[src/rtl/regfile_scoreboard.sv]
// Multi-read-port register file with hardwired zero register, optional write-to-read
// bypass and a per-register busy scoreboard between decode/issue and writeback.

module regfile_scoreboard_rdport #(
  parameter int WIDTH    = 64,
  parameter int DEPTH    = 32,
  parameter int ADDR_W   = 5,
  parameter int ZERO_REG = 31,
  parameter bit BYPASS   = 1'b1
) (
  input  logic [ADDR_W-1:0]            i_addr,
  input  logic [DEPTH-1:0][WIDTH-1:0]  i_regs,
  input  logic [DEPTH-1:0]             i_busy,
  input  logic                         i_wr_en,
  input  logic [ADDR_W-1:0]            i_wr_reg,
  input  logic [WIDTH-1:0]             i_wr_data,
  output logic [WIDTH-1:0]             o_data,
  output logic                         o_busy
);
  localparam logic [ADDR_W-1:0] ZR = ADDR_W'(ZERO_REG);

  always_comb begin
    o_data = i_regs[i_addr];
    o_busy = i_busy[i_addr];
    if (BYPASS && i_wr_en && (i_wr_reg == i_addr)) begin
      o_data = i_wr_data;
      o_busy = 1'b0;
    end
    // Zero register overrides everything, including a forwarded write.
    if (i_addr == ZR) begin
      o_data = '0;
      o_busy = 1'b0;
    end
  end
endmodule

module regfile_scoreboard #(
  parameter int WIDTH    = 64,
  parameter int DEPTH    = 32,
  parameter int NUM_RD   = 2,
  parameter int ZERO_REG = 31,
  parameter bit BYPASS   = 1'b1,
  localparam int ADDR_W  = $clog2(DEPTH)
) (
  input  logic                     clk,
  input  logic                     reset_n,
  input  logic [NUM_RD*ADDR_W-1:0] readReg,
  output logic [NUM_RD*WIDTH-1:0]  readData,
  output logic [NUM_RD-1:0]        readBusy,
  input  logic [ADDR_W-1:0]        writeReg,
  input  logic [WIDTH-1:0]         writeData,
  input  logic                     regWrEn,
  input  logic                     busySet,
  input  logic [ADDR_W-1:0]        busyReg
);
  localparam logic [ADDR_W-1:0] ZR = ADDR_W'(ZERO_REG);

  logic [DEPTH-1:0][WIDTH-1:0] r_regs;
  logic [DEPTH-1:0]            r_busy;
  logic [DEPTH-1:0]            w_busy_nxt;

  // Set is applied after clear so a new producer issued on the writeback edge wins.
  always_comb begin
    w_busy_nxt = r_busy;
    if (regWrEn) w_busy_nxt[writeReg] = 1'b0;
    if (busySet) w_busy_nxt[busyReg]  = 1'b1;
    w_busy_nxt[ZR] = 1'b0;
  end

  always_ff @(posedge clk or negedge reset_n) begin
    if (!reset_n) begin
      r_regs <= '0;
      r_busy <= '0;
    end else begin
      if (regWrEn && (writeReg != ZR)) r_regs[writeReg] <= writeData;
      r_busy <= w_busy_nxt;
    end
  end

  for (genvar p = 0; p < NUM_RD; p++) begin : g_rd
    regfile_scoreboard_rdport #(
      .WIDTH(WIDTH), .DEPTH(DEPTH), .ADDR_W(ADDR_W),
      .ZERO_REG(ZERO_REG), .BYPASS(BYPASS)
    ) u_rd (
      .i_addr   (readReg[p*ADDR_W +: ADDR_W]),
      .i_regs   (r_regs),
      .i_busy   (r_busy),
      .i_wr_en  (regWrEn),
      .i_wr_reg (writeReg),
      .i_wr_data(writeData),
      .o_data   (readData[p*WIDTH +: WIDTH]),
      .o_busy   (readBusy[p])
    );
  end
endmodule

[config.mk]
export PLATFORM = asap7
export DESIGN_NAME = regfile_scoreboard
export DESIGN_NICKNAME = d
export VERILOG_FILES = /design/src/rtl/regfile_scoreboard.sv
export SDC_FILE = /design/constraint.sdc
export NUM_CORES = 2
export LEC_CHECK = 0
export ABC_CLOCK_PERIOD_IN_PS = 565
export BUFFER_PORTS_ARGS = -buffer_cell BUFx2_ASAP7_75t_R
export CORE_UTILIZATION = 50
export CORNER = WC
export CTS_CLUSTER_DIAMETER = 20
export DETAILED_ROUTE_END_ITERATION = 6
export GPL_TIMING_DRIVEN = 0
export PLACE_DENSITY = 0.68
export SYNTH_ARGS = -nofsm -noshare
export SYNTH_HDL_FRONTEND = slang
export SYNTH_SLANG_ARGS = --single-unit
[constraint.sdc]
# times in ps, capacitances in fF
create_clock -name clk -period 565 [get_ports clk]
set_input_delay 28.25 -clock clk [delete_from_list [all_inputs] [get_ports clk]]
set_output_delay 28.25 -clock clk [all_outputs]
set_load 0.5 [all_outputs]
Yosys cells after proc, flatten, opt, wreduce, memory -nomap -nowiden
Cells that the tools add are included.
W data, S select, Z words.
{"block": "op_classes", "n_lt_le_gt_ge": 6, "n_eq_ne": 5, "muxes": 25, "bitwise_logic": 3, "reduce_logical": 5}
{"cell": "$bwmux W2048", "n": 1}
{"cell": "$bmux W64 S5", "n": 2}
{"cell": "$mux W64", "n": 7}
{"cell": "$demux W64 S5", "n": 1}
{"cell": "$mux W31", "n": 2}
{"cell": "$and A31 B31 Y31", "n": 1}
{"cell": "$not A31 Y31", "n": 1}
{"cell": "$or A31 B31 Y31", "n": 1}
{"cell": "$lt A5 B6 Y1 const B", "n": 4}
{"cell": "$bmux W1 S5", "n": 2}
{"cell": "$demux W1 S5", "n": 2}
{"cell": "$eq A5 B5 Y1", "n": 2}
{"cell": "$eq A5 B5 Y1 const B", "n": 2}
{"cell": "$ge A5 B1 Y1 const B", "n": 2}
{"cell": "$mux W1", "n": 8}
{"cell": "$logic_and A1 B1 Y1", "n": 5}
{"cell": "$ne A5 B5 Y1 const B", "n": 1}
{"block": "word_totals", "register_bits": 2079, "input_bits": 88, "out_inout_bits": 130, "elab_cells": 77}

Depth between registers and ports, before layout
{"block": "logic_depth", "ltp_word": 9, "mapped_depth": 12, "depth_no_buf": 6}

Modules after synthesis
From an unflattened synthesis, not the netlist that was laid out.
{"block": "unflattened", "hier_cells": 16814, "area_unflattened_um2": 2001.251}
{"module": "regfile_scoreboard", "instances": 1, "cells_per_inst": 8864, "area_per_inst_um2": 1271.959, "seq_area_each_um2": 763.846}
{"module": "regfile_scoreboard_rdport", "instances": 2, "cells_per_inst": 3975, "area_per_inst_um2": 364.646, "seq_area_each_um2": 0.000}

Least setup slack after synthesis
Ideal clock, no wire load.
{"block": "synth_timing", "kind": "input port to output port", "startpoint": "in readReg[1]", "endpoint": "out readBusy[0]", "t_arrival_ps": 434.3, "required_ps": 536.8, "path_slack_ps": 102.4, "path_stages": 10, "n_path_buf": 5, "path_cell_list": "BUFx6f > BUFx4f > BUFx2 > OA211x2 > OR3x1 > OA211x2 > OR3x1 > OA211x2 > BUFx3 > BUFx2"}
{"block": "synth_via", "elab_chain_cells": 4, "elab_cells_between_ends": 7, "classes_between": "eq/ne (2); mux (4); reduce/logical (1)"}
{"element": "from (decl)", "line": "47", "text": "input logic [NUM_RD*ADDR_W-1:0] readReg,"}
{"element": "$bmux W1 S5 / $eq A5 B5 Y1 (equally long branches)", "line": "24, 25"}
{"element": "$mux W1 (not written as such) / $logic_and A1 B1 Y1 (equally long branches)", "line": "24, 25"}
{"element": "$mux W1", "line": "25", "text": "if (BYPASS && i_wr_en && (i_wr_reg == i_addr)) begin"}
{"element": "$mux W1 (*)", "line": "30", "text": "if (i_addr == ZR) begin"}
{"element": "to (decl)", "line": "49", "text": "output logic [NUM_RD-1:0] readBusy,"}
Every way passes the cells marked *; elsewhere a longest branch is shown, timed or not. The select of a mux whose other input is x is not followed.

Final worst setup path
{"block": "layout_timing", "startpoint": "reg r_regs[141] in the netlist's numbering", "endpoint": "out readData[77]"}
{"block": "layout_via", "elab_chain_cells": 4}
{"element": "from (decl)", "line": "58", "text": "logic [DEPTH-1:0][WIDTH-1:0] r_regs;"}
{"element": "from (signal, indexed assignment)", "line": "75", "text": "if (regWrEn && (writeReg != ZR)) r_regs[writeReg] <= writeData;"}
{"element": "$bmux W64 S5", "line": "23", "text": "o_data = i_regs[i_addr];"}
{"element": "$mux W64 (not written as such)", "line": "23"}
{"element": "$mux W64", "line": "25"}
{"element": "$mux W64", "line": "30"}
{"element": "to (decl)", "line": "48", "text": "output logic [NUM_RD*WIDTH-1:0] readData,"}
No other way between the ends. The select of a mux whose other input is x is not followed.

==> impl_metrics.toml <==
[outcome]
status = "finished, violations left"
violations = "negative setup slack"

[setup_path]
slowest_stage = "DFFASRHQNx1"
path_cells = "BUFx3 -> OR2x2 -> OA211x2 -> AOI211x1 -> OR4x1 -> AND3x1 -> OA31x2 -> BUFx3"
crit_path_max_incr_delay_ps = 117
r2r_end = "r_regs[1008]"
crit_arrival_ps = 682
crit_type = "reg2out"
end_kind = "output pin"
crit_top_cell = "BUFx3"
startpoint_type = "flip-flop"
path_max_fanout = 3
timing.rr.start = "r_regs[1008]"
rrSetupSlack_ps = 265
r2r_cells = 4
cp.required_ps = 537

[placed_design]
pre_cts_slack_ps = -242.8
dpl_cell_area_um2 = 1998
place_congestion = 0.8298
port_buffers = 208
place_hpwl_um = 80580
dp.cells = 17150

[final_layout]
final-instance-count-excl-fill = 18170
nets = 17480
area_growth_pct = 15.10
fillers = 20590
drive_above_1_share = 0.3169
n_antenna_cell = 0
fin_area_um2 = 2141

[timing]
rsz0062_at_grt = "yes"
finalWorstSetupSlack_ps = -144.8
finalCriticalPeriod_ps = 709.8
fmax_mhz = 1409
worst_pin_slew_ps = 250.7
finClkSkew_ps = 0
setup_viol = 188
hold_violations = 0
max_slew_margin = 0.2164
drv_slew = 0
post-route-period-util = 1.256

[grt]
grt-ovfl-total = 0
m2_usage = 0.5480
use_m4 = 0.2984
grt_use_m3 = 0.4842
top_usage_layer = "M2"
grt_use_total = 0.3081
grt_pass1_wl_um = 131500
grt_max_degree = 74
grt_pass1_vias = 140800

[logic_synthesis]
synthCells = 14220
syn_area_per_cell_um2 = 0.1308
synth-seq-area-share = 0.4106
netlist_area_um2 = 1860
ys_ff_latch = 2015
yosysWarnings = 1
ys_types = 38

[clock_tree]
tritoncts = "built"
clock-sinks = 2015
h-tree-depth = 3
cts.path.max_buffers = 4
clk_pin_slew_ps = 23
clk_latency_ps = 191
cts_root_buf = "BUFx16f"
cts_buffers = 124

[routing]
drtIter0Drc = 8367
dr_wl_m3_um = 39500
antenna_left = 0
wl_m2_um = 22720
first_pass_iters = 6
drc_errors = 0
vias = 190800
via_per_inst = 10.50
wl_m4_um = 28620
wl_per_cell_um = 5.923
finalWirelength_um = 107600

[floorplan]
dieHeight_um = 63.00
io-pin-count = 218
dieArea_um2 = 3969
die_w_um = 63.00
initial_core_util = 0.5023
num_rows = 225
core_area_um2 = 3704

[run]
max_cap_viol_count = 0

[power_and_ir_drop]
power_density_nw_per_um2 = 5915
power_mw = 12.67
peakVddDrop_mv = 4.169
p_leak_nw = 20190

[min_path]
hp-start = "writeData[35]"
hold_depth = 5
hold_class = "in2reg"
whs_endpoint = "r_regs[35]"
[synthesized netlist by cell type]
| cell | count | area [µm²] |
|---|---|---|
| AND2x2 | 248 | 21.70 |
| AND2x4 | 1 | 0.1458 |
| AND3x1 | 119 | 10.41 |
| AND4x1 | 5 | 0.5103 |
| AO21x1 | 2306 | 201.7 |
| AO221x1 | 73 | 10.64 |
| AO32x1 | 124 | 14.46 |
| AO33x2 | 32 | 4.666 |
| AOI211x1 | 30 | 5.249 |
| AOI21x1 | 11 | 1.283 |
| AOI221x1 | 1 | 0.2041 |
| BUFx12f | 4 | 1.050 |
| BUFx2 | 1247 | 90.91 |
| BUFx3 | 193 | 16.88 |
| BUFx4 | 1 | 0.1021 |
| BUFx4f | 24 | 2.799 |
| BUFx6f | 27 | 3.937 |
| DFFASRHQNx1 | 2015 | 763.8 |
| INVx1 | 943 | 41.25 |
| INVx2 | 4 | 0.2333 |
| NAND2x1 | 1835 | 160.5 |
| NAND2x2 | 1 | 0.1458 |
| NOR2x1 | 2015 | 176.3 |
| NOR2x2 | 1 | 0.1458 |
| OA211x2 | 1578 | 184.1 |
| OA21x2 | 678 | 69.20 |
| OA221x2 | 5 | 1.166 |
| OA22x2 | 13 | 1.895 |
| OA31x2 | 20 | 4.374 |
| OA33x2 | 20 | 2.916 |
| OAI21x1 | 31 | 3.616 |
| OAI22x1 | 101 | 14.73 |
| OR2x2 | 81 | 7.086 |
| OR3x1 | 173 | 15.13 |
| OR4x1 | 248 | 25.31 |
| OR5x1 | 2 | 0.2333 |
| TIEHIx1 | 1 | 0.04374 |
| XNOR2x2 | 10 | 1.604 |
[state kept, by name (all words and copies together), names as in the netlist]
register / count
r_busy: 31
r_regs: 1984
[logic make-up (layout without fill, tap and decap cells)]
| family | count (synthesis) | in the layout | share of synthesized area |
|---|---|---|---|
| other | 1 | 2015 | 0.00002351 |
| xor gates and xnor gates | 10 | 10 | 0.0008620 |
| and+or+nand+nor | 4729 | 4729 | 0.2245 |
| DFF | 2015 | 2015 | 0.4106 |
| AOI/OAI and AO/OA | 5023 | 5023 | 0.2796 |
| buffers and inverters | 2443 | 3699 | 0.08447 |
[layer usage]
| metal | part of all wire | vias to the layer above |
|---|---|---|
| M7 | 0.0024 | - |
| M6 | 0.027 | 168 |
| M5 | 0.13 | 2069 |
| M4 | 0.27 | 7574 |
| M3 | 0.37 | 30160 |
| M2 | 0.21 | 98010 |
| M1 | - | 52770 |
[through the flow]
step	utilization	hold WS [ps]	setup TNS (ps)
global route	0.5782	13.76	-12490
CTS	0.5737	0.7071	-13124
finish	0.5782	20.75	-14643
floorplan	-	0.002193	0
global placement	0.5355	83.66	-
detailed placement	0.5396	49.60	-21901
[worst max path at each step]
| stage | slack, ps | end | start |
|---|---|---|---|
| 2_1_floorplan | 102 | readBusy[0] | readReg[1] |
| 3_3_place_gp | -6553 | r_regs[463] | reset_n |
| 3_5_place_dp | -243 | readData[36] | readReg[0] |
| 4_1_cts | -142 | readData[77] | r_regs[141] |
| 5_1_grt | -138 | readData[77] | r_regs[141] |
| 6_report | -145 | readData[77] | r_regs[141] |
[power by group]
group	switching, mW	internal, mW	leakage (nW)
clock	1.36	1.98	1450
combinational	2.18	2.15	13600
sequential	0.852	4.12	5180
total	4.40	8.25	20200
[final cells by class]
type	count	area (µm²)	share of cell area
flip-flops and latches	2015	763.8	0.3567
repair buffers	1066	96.78	0.04520
plain buffers	1461	121.6	0.05678
clock buffers	179	62.31	0.02910
inverters	947	41.96	0.01960
clock inverters	46	5.890	0.002751
tie cells	2015	88.14	0.04116
well taps	677	19.74	0.009219
multi-input cells	9762	941.2	0.4395
[cells in the final DEF, fill, tap and decap left out, types with 48 or more instances in the layout]
| cell | n |
|---|---|
| INVx1 | 910 |
| AO21x1 | 2289 |
| NOR2x1 | 2011 |
| OA211x2 | 1578 |
| BUFx24 | 151 |
| OR4x1 | 248 |
| BUFx4f | 82 |
| TIEHIx1 | 2015 |
| OR2x2 | 81 |
| AND3x1 | 112 |
| AO221x1 | 48 |
| OAI22x1 | 101 |
| BUFx2 | 1831 |
| BUFx3 | 482 |
| DFFASRHQNx1 | 2015 |
| AND2x2 | 245 |
| OR3x1 | 163 |
| OA21x2 | 678 |
| BUFx6f | 82 |
| AO32x1 | 124 |
| NAND2x1 | 1832 |
[what timing repair did]
action | in CTS | in global routing
endpoints found under the hold margin | 2488 | 0
hold buffers | 251 | 0
gates cloned | 0 | 7
setup buffers | 444 | 123
pin swaps | 471 | 220
setup endpoints to repair | 130 | 296
[critical path: cells and delay by family, from the launching register on]
family                 cells  cell delay (ps)
and+or+nand+nor            3              154
DFF                        1              117
AOI/OAI and AO/OA          3              146
buffers and inverters      2               74
(Power assumes the default switching activity.)
